`config.mk`:
```
export PLATFORM = asap7
export DESIGN_NAME = corr_frame_serializer
export DESIGN_NICKNAME = d
export VERILOG_FILES = /design/src/rtl/corr_frame_serializer.sv
export SDC_FILE = /design/constraint.sdc
export NUM_CORES = 2
export LEC_CHECK = 0
export ABC_CLOCK_PERIOD_IN_PS = 785
export BUFFER_PORTS_ARGS = -buffer_cell BUFx2_ASAP7_75t_R
export CORE_AREA = 1 1 35.9 36.1
export CORNER = WC
export CTS_CLUSTER_DIAMETER = 50
export DETAILED_ROUTE_END_ITERATION = 8
export DIE_AREA = 0 0 36.9 37.1
export GPL_TIMING_DRIVEN = 0
export PLACE_DENSITY = 0.79
export SETUP_SLACK_MARGIN = 2.0
export SLEW_MARGIN = 10
export SYNTH_ARGS = -nofsm -noshare
export SYNTH_HDL_FRONTEND = slang
export SYNTH_SLANG_ARGS = --single-unit
```
`constraint.sdc`:
```
# times in ps, capacitances in fF
create_clock -name clk -period 785 [get_ports clk]
set_input_delay 0 -clock clk [delete_from_list [all_inputs] [get_ports clk]]
set_output_delay 0 -clock clk [all_outputs]
set_load 2 [all_outputs]
```
`src/rtl/corr_frame_serializer.sv`:
```
// corr_frame_serializer
// Captures correlator snapshots into a pending/active double buffer and
// serializes the active buffer as a byte frame:
//     HDR0, HDR1, SEQ, payload words (LSB first) [, CSUM]
// The frame is handed out one byte at a time over a valid/ready handshake.
// Optional feature macro: CORR_FRAME_CHECKSUM_EN adds a trailing checksum
// byte so that the bytes from SEQ through CSUM sum to 8'h00 (mod 256).
module corr_frame_serializer #(
    parameter int          RESOLUTION = 12,
    parameter int          NUM_WORDS  = 36,
    parameter logic [7:0]  HDR0       = 8'hA5,
    parameter logic [7:0]  HDR1       = 8'h5A
) (
    input  logic                            clk,
    input  logic                            reset_n,
    input  logic [RESOLUTION*NUM_WORDS-1:0] snap_data,
    input  logic                            snap_strobe,
    input  logic                            enable,
    output logic [7:0]                      byte_data,
    output logic                            byte_valid,
    input  logic                            byte_ready,
    output logic                            busy,
    output logic [7:0]                      overrun_count
);

    localparam int BYTES_PER_WORD = (RESOLUTION + 7) / 8;
    localparam int DATA_W         = RESOLUTION * NUM_WORDS;
    localparam int EXT_W          = BYTES_PER_WORD * 8;
    localparam int WORD_IDX_W     = (NUM_WORDS > 1) ? $clog2(NUM_WORDS) : 1;
    localparam int BYTE_IDX_W     = (BYTES_PER_WORD > 1) ? $clog2(BYTES_PER_WORD) : 1;
    localparam logic [WORD_IDX_W-1:0] LAST_WORD = WORD_IDX_W'(NUM_WORDS - 1);
    localparam logic [BYTE_IDX_W-1:0] LAST_BYTE = BYTE_IDX_W'(BYTES_PER_WORD - 1);

    typedef enum logic [2:0] {
        ST_IDLE    = 3'd0,
        ST_HDR0    = 3'd1,
        ST_HDR1    = 3'd2,
        ST_SEQ     = 3'd3,
        ST_PAYLOAD = 3'd4
`ifdef CORR_FRAME_CHECKSUM_EN
        ,
        ST_CSUM    = 3'd5
`endif
    } state_t;

    // Select one byte of a word, zero-extending the unused upper bits.
    function automatic logic [7:0] word_byte(input logic [RESOLUTION-1:0] word,
                                             input logic [BYTE_IDX_W-1:0] sel);
        logic [EXT_W-1:0] ext;
        ext                 = '0;
        ext[RESOLUTION-1:0] = word;
        return ext[int'(sel)*8 +: 8];
    endfunction

`ifdef CORR_FRAME_CHECKSUM_EN
    // Byte that brings the running modular sum back to zero.
    function automatic logic [7:0] csum_byte(input logic [7:0] acc);
        return 8'h00 - acc;
    endfunction
`endif

    state_t                  state_q, state_d;
    logic [DATA_W-1:0]       pending_q, pending_d;
    logic                    pending_valid_q, pending_valid_d;
    logic [DATA_W-1:0]       active_q, active_d;
    logic [WORD_IDX_W-1:0]   word_idx_q, word_idx_d;
    logic [BYTE_IDX_W-1:0]   byte_idx_q, byte_idx_d;
    logic [7:0]              seq_q, seq_d;
    logic [7:0]              overrun_q, overrun_d;
    logic [7:0]              byte_data_q, byte_data_d;
    logic                    byte_valid_q, byte_valid_d;
    logic                    busy_q, busy_d;
`ifdef CORR_FRAME_CHECKSUM_EN
    logic [7:0]              csum_q, csum_d;
`endif

    logic                    handshake_s;
    logic                    capture_s;
    logic                    promote_s;
    logic                    last_byte_s;
    logic [RESOLUTION-1:0]   cur_word_s;

    assign handshake_s   = byte_valid_q && byte_ready;
    assign capture_s     = snap_strobe && enable;
    assign promote_s     = (state_q == ST_IDLE) && pending_valid_q;
    assign last_byte_s   = (word_idx_q == LAST_WORD) && (byte_idx_q == LAST_BYTE);

    assign byte_data     = byte_data_q;
    assign byte_valid    = byte_valid_q;
    assign busy          = busy_q;
    assign overrun_count = overrun_q;

    // State register with synchronous active-low reset.
    always_ff @(posedge clk) begin
        if (!reset_n) begin
            state_q <= ST_IDLE;
        end else begin
            state_q <= state_d;
        end
    end

    // Datapath and output registers with synchronous active-low reset.
    always_ff @(posedge clk) begin
        if (!reset_n) begin
            pending_q       <= '0;
            pending_valid_q <= 1'b0;
            active_q        <= '0;
            word_idx_q      <= '0;
            byte_idx_q      <= '0;
            seq_q           <= 8'h00;
            overrun_q       <= 8'h00;
            byte_data_q     <= 8'h00;
            byte_valid_q    <= 1'b0;
            busy_q          <= 1'b0;
`ifdef CORR_FRAME_CHECKSUM_EN
            csum_q          <= 8'h00;
`endif
        end else begin
            pending_q       <= pending_d;
            pending_valid_q <= pending_valid_d;
            active_q        <= active_d;
            word_idx_q      <= word_idx_d;
            byte_idx_q      <= byte_idx_d;
            seq_q           <= seq_d;
            overrun_q       <= overrun_d;
            byte_data_q     <= byte_data_d;
            byte_valid_q    <= byte_valid_d;
            busy_q          <= busy_d;
`ifdef CORR_FRAME_CHECKSUM_EN
            csum_q          <= csum_d;
`endif
        end
    end

    // Next-state logic: every non-idle state advances only on a handshake.
    always_comb begin
        state_d = state_q;
        case (state_q)
            ST_IDLE: begin
                if (pending_valid_q) state_d = ST_HDR0;
                else                 state_d = ST_IDLE;
            end
            ST_HDR0: begin
                if (handshake_s) state_d = ST_HDR1;
                else             state_d = ST_HDR0;
            end
            ST_HDR1: begin
                if (handshake_s) state_d = ST_SEQ;
                else             state_d = ST_HDR1;
            end
            ST_SEQ: begin
                if (handshake_s) state_d = ST_PAYLOAD;
                else             state_d = ST_SEQ;
            end
            ST_PAYLOAD: begin
`ifdef CORR_FRAME_CHECKSUM_EN
                if (handshake_s && last_byte_s) state_d = ST_CSUM;
                else                            state_d = ST_PAYLOAD;
`else
                if (handshake_s && last_byte_s) state_d = ST_IDLE;
                else                            state_d = ST_PAYLOAD;
`endif
            end
`ifdef CORR_FRAME_CHECKSUM_EN
            ST_CSUM: begin
                if (handshake_s) state_d = ST_IDLE;
                else             state_d = ST_CSUM;
            end
`endif
            default: state_d = ST_IDLE;
        endcase
    end

    // Buffers, counters, sequence number and overrun bookkeeping.
    always_comb begin
        pending_d       = pending_q;
        pending_valid_d = pending_valid_q;
        active_d        = active_q;
        overrun_d       = overrun_q;
        word_idx_d      = word_idx_q;
        byte_idx_d      = byte_idx_q;
        seq_d           = seq_q;

        // Promotion empties pending; a capture below may refill it at once.
        if (promote_s) begin
            active_d        = pending_q;
            pending_valid_d = 1'b0;
        end else begin
            active_d        = active_q;
        end

        // A capture over unsent pending data (not just promoted) is an overrun.
        if (capture_s) begin
            pending_d       = snap_data;
            pending_valid_d = 1'b1;
            if (pending_valid_q && !promote_s && (overrun_q != 8'hFF)) begin
                overrun_d = overrun_q + 8'd1;
            end else begin
                overrun_d = overrun_q;
            end
        end else begin
            pending_d = pending_q;
        end

        // Indices restart while idle so every frame begins at word 0, byte 0.
        if (state_q == ST_IDLE) begin
            word_idx_d = WORD_IDX_W'(0);
            byte_idx_d = BYTE_IDX_W'(0);
        end else if ((state_q == ST_PAYLOAD) && handshake_s && !last_byte_s) begin
            if (byte_idx_q == LAST_BYTE) begin
                byte_idx_d = BYTE_IDX_W'(0);
                word_idx_d = word_idx_q + WORD_IDX_W'(1);
            end else begin
                byte_idx_d = byte_idx_q + BYTE_IDX_W'(1);
                word_idx_d = word_idx_q;
            end
        end else begin
            word_idx_d = word_idx_q;
            byte_idx_d = byte_idx_q;
        end

        if ((state_q == ST_SEQ) && handshake_s) begin
            seq_d = seq_q + 8'd1;
        end else begin
            seq_d = seq_q;
        end
    end

`ifdef CORR_FRAME_CHECKSUM_EN
    // Running sum of SEQ and payload bytes; cleared while idle.
    always_comb begin
        csum_d = csum_q;
        if (state_q == ST_IDLE) begin
            csum_d = 8'h00;
        end else if (handshake_s && ((state_q == ST_SEQ) || (state_q == ST_PAYLOAD))) begin
            csum_d = csum_q + byte_data_q;
        end else begin
            csum_d = csum_q;
        end
    end
`endif

    // Word of the active buffer addressed by the next word index.
    always_comb begin
        cur_word_s = active_q[int'(word_idx_d)*RESOLUTION +: RESOLUTION];
    end

    // Output register inputs derived from the state being entered.
    always_comb begin
        byte_valid_d = 1'b1;
        busy_d       = 1'b1;
        byte_data_d  = 8'h00;
        case (state_d)
            ST_IDLE: begin
                byte_valid_d = 1'b0;
                busy_d       = 1'b0;
                byte_data_d  = 8'h00;
            end
            ST_HDR0:    byte_data_d = HDR0;
            ST_HDR1:    byte_data_d = HDR1;
            ST_SEQ:     byte_data_d = seq_q;
            ST_PAYLOAD: byte_data_d = word_byte(cur_word_s, byte_idx_d);
`ifdef CORR_FRAME_CHECKSUM_EN
            ST_CSUM:    byte_data_d = csum_byte(csum_d);
`endif
            default: begin
                byte_valid_d = 1'b0;
                busy_d       = 1'b0;
                byte_data_d  = 8'h00;
            end
        endcase
    end

endmodule

```
# After elaboration in Yosys (flattened, before gate mapping)
# Index checks and enable logic that the tools add are counted.
# Widths: inputs -> output; s select.
# totals
elab_cells,59
in_bits,437
regBits,900
# op_classes
shifts,2
n_reduce_logical,16
mux,16
n_eq_ne,10
add_sub_neg,4
n_mul,1
# ops
cell,count
$shiftx 432x11->12,1
$pmux 8 s4,1
$mux 6,3
$add 8x1->8 const B,2
$shiftx 16x5->8,1
$pmux 3 s5,1
$eq 3x2->1 const B,4
$logic_and 1x1->1,10
$mul 6x2->8 const B,1
$mux 1,8
$ne 8x8->1 const B,1
$add 6x1->6 const B,1
$eq 3x1->1 const B,2
$eq 3x3->1 const B,2
$eq 6x6->1 const B,1
$mux 3,2
$reduce_or 4->1,1
$logic_not 3->1,1
$logic_not 1->1,2
$mux 2,1
$reduce_and 2->1,1
$reduce_bool 2->1,1
$add 1x1->1 const B,1

# Depth between registers and ports, before layout
# depth
depth_word,10
mapped_depth,15
ltp_nobuf,10

# Worst setup path before layout
# No wires, ideal clock.
# synth_timing
path_kind,register to register
from,reg state_q[1]
to,"reg byte_data_q[5], in the netlist byte_data[5]"
period_less_slack_ps,699.1
t_arrival_ps,690.9
path_stages_with_launch,13
path_slack_ps,85.9
cell_sequence,DFFHQNx1 -> NAND2x1 -> OR5x1 -> OR4x1 -> AND3x1 -> BUFx2 -> BUFx2 -> OR3x1 -> OA211x2 -> OA21x2 -> OR4x1 -> OA211x2 -> BUFx3
# synth_via
elab_chain_len,9
elab_cells_between_ends,20
cone_classes,mul (1); eq/ne (8); shift (2); mux (6); reduce/logical (3)
# synth_rtl
element,line,text
start: declaration,62,"state_t state_q, state_d;"
start signal: assignment,98,state_q <= state_d;
$eq 3x3->1,"138, 209",
$logic_and 1x1->1 (2 in series),209,end else if ((state_q == ST_PAYLOAD) && handshake_s && !last_byte_s) begin
$mux 6,209,
$mux 6,206,if (state_q == ST_IDLE) begin
$mul 6x2->8,245,cur_word_s = active_q[int'(word_idx_d)*RESOLUTION +: RESOLUTION];
$shiftx 432x11->12,245,
$shiftx 16x5->8,52,return ext[int'(sel)*8 +: 8];
$pmux 8 s4 *,253,case (state_d)
end signal: assignment,126,byte_data_q <= byte_data_d;
end: declaration,70,"logic [7:0] byte_data_q, byte_data_d;"
# Mark *: on every way between the ends. The rest lies on a longest branch, timed or not.
# A chain may end at the register's enable or synchronous reset.

==> results.cfg <==
[synthesis]
syn_avg_cell_area_um2 = 0.123
synth_most_common_cell = BUFx2
ys_seq_area_frac = 0.418
ys_ff_latch = 900
yosys-top-cells-count = BUFx2, NAND2x1, OA211x2
synth_top_area_cell = DFFHQNx1
yosys.area.top_type_share = 0.418
ys.flop_type = DFFHQNx1
synthSimpleGateAreaFrac = 0.178
postSynthNetCount = 5543
syn_area_um2 = 628
synthAdderAreaFrac = 0
yosysUniqueCellTypes = 37
synth_cells = 5106
async_flop_share = 0
synth_area_leaders = DFFHQNx1, OA211x2, NAND2x1
synth_compound_area_frac = 0.223
yosysWarnings = 1
synth_comb_area_leader = compound AO/OA/AOI/OAI gates
synth-xor-area-share = 0.00255

[grt]
grt_max_degree = 26
grt_pass1_wl_um = 29200
gr-total-overflow = 0
grt_usage = 0.177
grt_pass1_vias = 48230

[routing]
drt_first_pass_iters = 4
drt_iter0_drc = 1521
ant_nets = 0
wl_m3_um = 10600
finalWirelength_um = 22100
vias_per_cell = 7.45
route.detailed.drc = 0
wl_m4_um = 3730
num_vias = 57522
m2Wirelength_um = 6450
top_layer = M7
routedWlPerCell_um = 2.86

[die]
core_area_um2 = 1210
rows = 129
die_w_um = 36.9
die_area_um2 = 1370
initial_core_util = 0.518
die_y_um = 37.1
ios = 455

[worst_setup_path]
worstPathRequired_ps = 932
crit_path_top_delay_cell = DFFHQNx1
critPathMaxFanout = 11
cp-start-kind = register
critical_path.most_common_cell = OR3x1
crit_chain = OR3x1 -> OR3x1 -> AO32x1 -> BUFx2 -> OA211x2 -> OR3x1 -> AO33x2 -> OR3x1 -> AO32x1 -> AO32x1 -> BUFx3
cp-startpoint = busy$_SDFF_PN0_
r2r_start = busy$_SDFF_PN0_
path_delay_family = compound AO/OA/AOI/OAI gates
arrival_ps = 950
slowest_delay_ps = 109
end_kind = register
crit_type = register to register
cp_num_buf_inv = 2

[timing]
slew_headroom = 0.473
rsz0062_at_grt = yes
postLayoutSetupSlackWorst_ps = -17.9
hold_violations = 0
holdWs_ps = 1.91
fmax_mhz = 1250
maxSlewViolCount = 0
timing.final.crit_share = 1.02
layout_min_cycle_time_ps = 803
skew_ps = 19.7
worstMarginPinSlew_ps = 169
setup_viol = 3

[power]
vdd_ir_drop_max_uv = 1890
leakagePower_nw = 11800
power_per_cell_area_nw_per_um2 = 3110

[layout]
drive_gt1_frac = 0.635
finalNetCount = 7795
utilization = 0.679
area_delta_synth_final_pct = 31.2
diodes = 0

[clock_tree]
clk_latency_ps = 161
cts_tree = done
cts-root-buf = BUFx8
cts_buffer_depth = 3
htree_levels = 2
cts_buffers = 49
path_clk_slew_ps = 28
cts_sinks = 900

[placement]
place_congestion = 0.706
io_buffers = 454
dp_hpwl_um = 14600

[run_status]
outcome = finished with violations
violations = setup timing

[hold_path]
hold_path.startpoint = snap_data[385]
hp-class = input pin to register

[job]
maxCapViolations = 0
-- flip-flops by register name (all words and copies together), names as in the netlist --
register / count
pending_q: 432
pending_valid_q: 1
byte_idx_q: 1
overrun_count: 8
busy: 1
byte_data: 8
seq_q: 8
state_q: 3
active_q: 432
word_idx_q: 6
-- final timing paths --
path / end / slack [ps] / cells past startpoint
setup / recovery: byte_data[0]$_SDFF_PN0_ / -18 / 11
hold / removal: pending_q[385]$_SDFFE_PN0P_ / 2 / 6
setup reg to reg: byte_data[0]$_SDFF_PN0_ / -18 / 11
hold reg to reg: seq_q[4]$_SDFFE_PN0P_ / 108 / 2
-- logic make-up (layout without fill, tap and decap cells) --
group	Yosys count	in the layout
AOI/OAI and AO/OA	1218	1218
xor gates and xnor gates	10	10
buffers and inverters	1712	4000
DFF	900	900
and+or+nand+nor	1266	1267
-- stage by stage --
stage	setup TNS [ps]	setup WS [ps]	cells	instance area [um2]	power, mW
after floorplan	0	85.9	5106	628	1.51
after global placement	-155	-43.2	5883	671	1.60
after detailed placement	-140	-36.8	5883	671	1.60
after CTS	0	2.47	7175	782	2.48
after global routing	-21.7	-11.5	7718	824	2.60
final	-44.7	-17.9	7718	824	2.56
-- where the power goes --
group | total (mW) | switching (mW) | internal (mW)
sequential | 1.21 | 0.0539 | 1.16
combinational | 0.504 | 0.200 | 0.294
clock | 0.844 | 0.393 | 0.450
total | 2.56 | 0.648 | 1.90
-- routing by layer --
metal | vias to the layer above | track usage
M1 | 20612 | -
M2 | 30107 | 0.377
M3 | 5759 | 0.359
M4 | 959 | 0.0684
M5 | 75 | 0.0564
M6 | 10 | 0.00272
M7 | - | 0.00176
-- worst register-to-register path: cells and delay by family (launching register included) --
kind                   cells  stage delay [ps]
AO/OA/AOI/OAI              5              345
AND/OR/NAND/NOR            4              232
flip-flops                 1              109
buffers and inverters      2              110
-- area by class of cell --
class,count,area (um2)
fill,5269,389
sequential,900,262
multi-input combinational,2495,254
timing repair buffer,2202,161
buffer,1245,94.4
clock buffer,74,20.8
inverter,465,20.4
tap,323,9.42
clock inverter,14,1.76
-- placed cells by master (no fill, tap or decap), drive strengths merged --
| cell | count |
|---|---|
| BUF | 3521 |
| NAND2 | 1049 |
| OA211 | 1026 |
| DFFHQN | 900 |
| INV | 477 |
| AO21 | 75 |
| OR3 | 56 |
| AND2 | 49 |
| OAI21 | 39 |
| OR2 | 36 |
| OA21 | 27 |
| AND3 | 27 |
| AO32 | 23 |
| NOR2 | 22 |
| OR4 | 15 |
| OAI22 | 9 |
| OR5 | 8 |
| AOI21 | 7 |
| XNOR2 | 5 |
| XOR2 | 5 |
| AOI22 | 4 |
| AO221 | 4 |
| AND4 | 2 |
| CKINVDC | 2 |
| AND5 | 2 |
| OA31 | 1 |
| AOI221 | 1 |
| NAND3 | 1 |
| AO22 | 1 |
| AO33 | 1 |
-- what timing repair did --
item / in CTS / in global routing
pin swaps: 3 / 21
setup endpoints to repair: 8 / 8
resized for setup: 32 / 54
hold buffers: 1197 / 530
gates cloned: 0 / 3
setup buffers: 7 / 12
hold endpoints to repair: 446 / 138
Note: power is estimated with default switching activity, not from simulation.
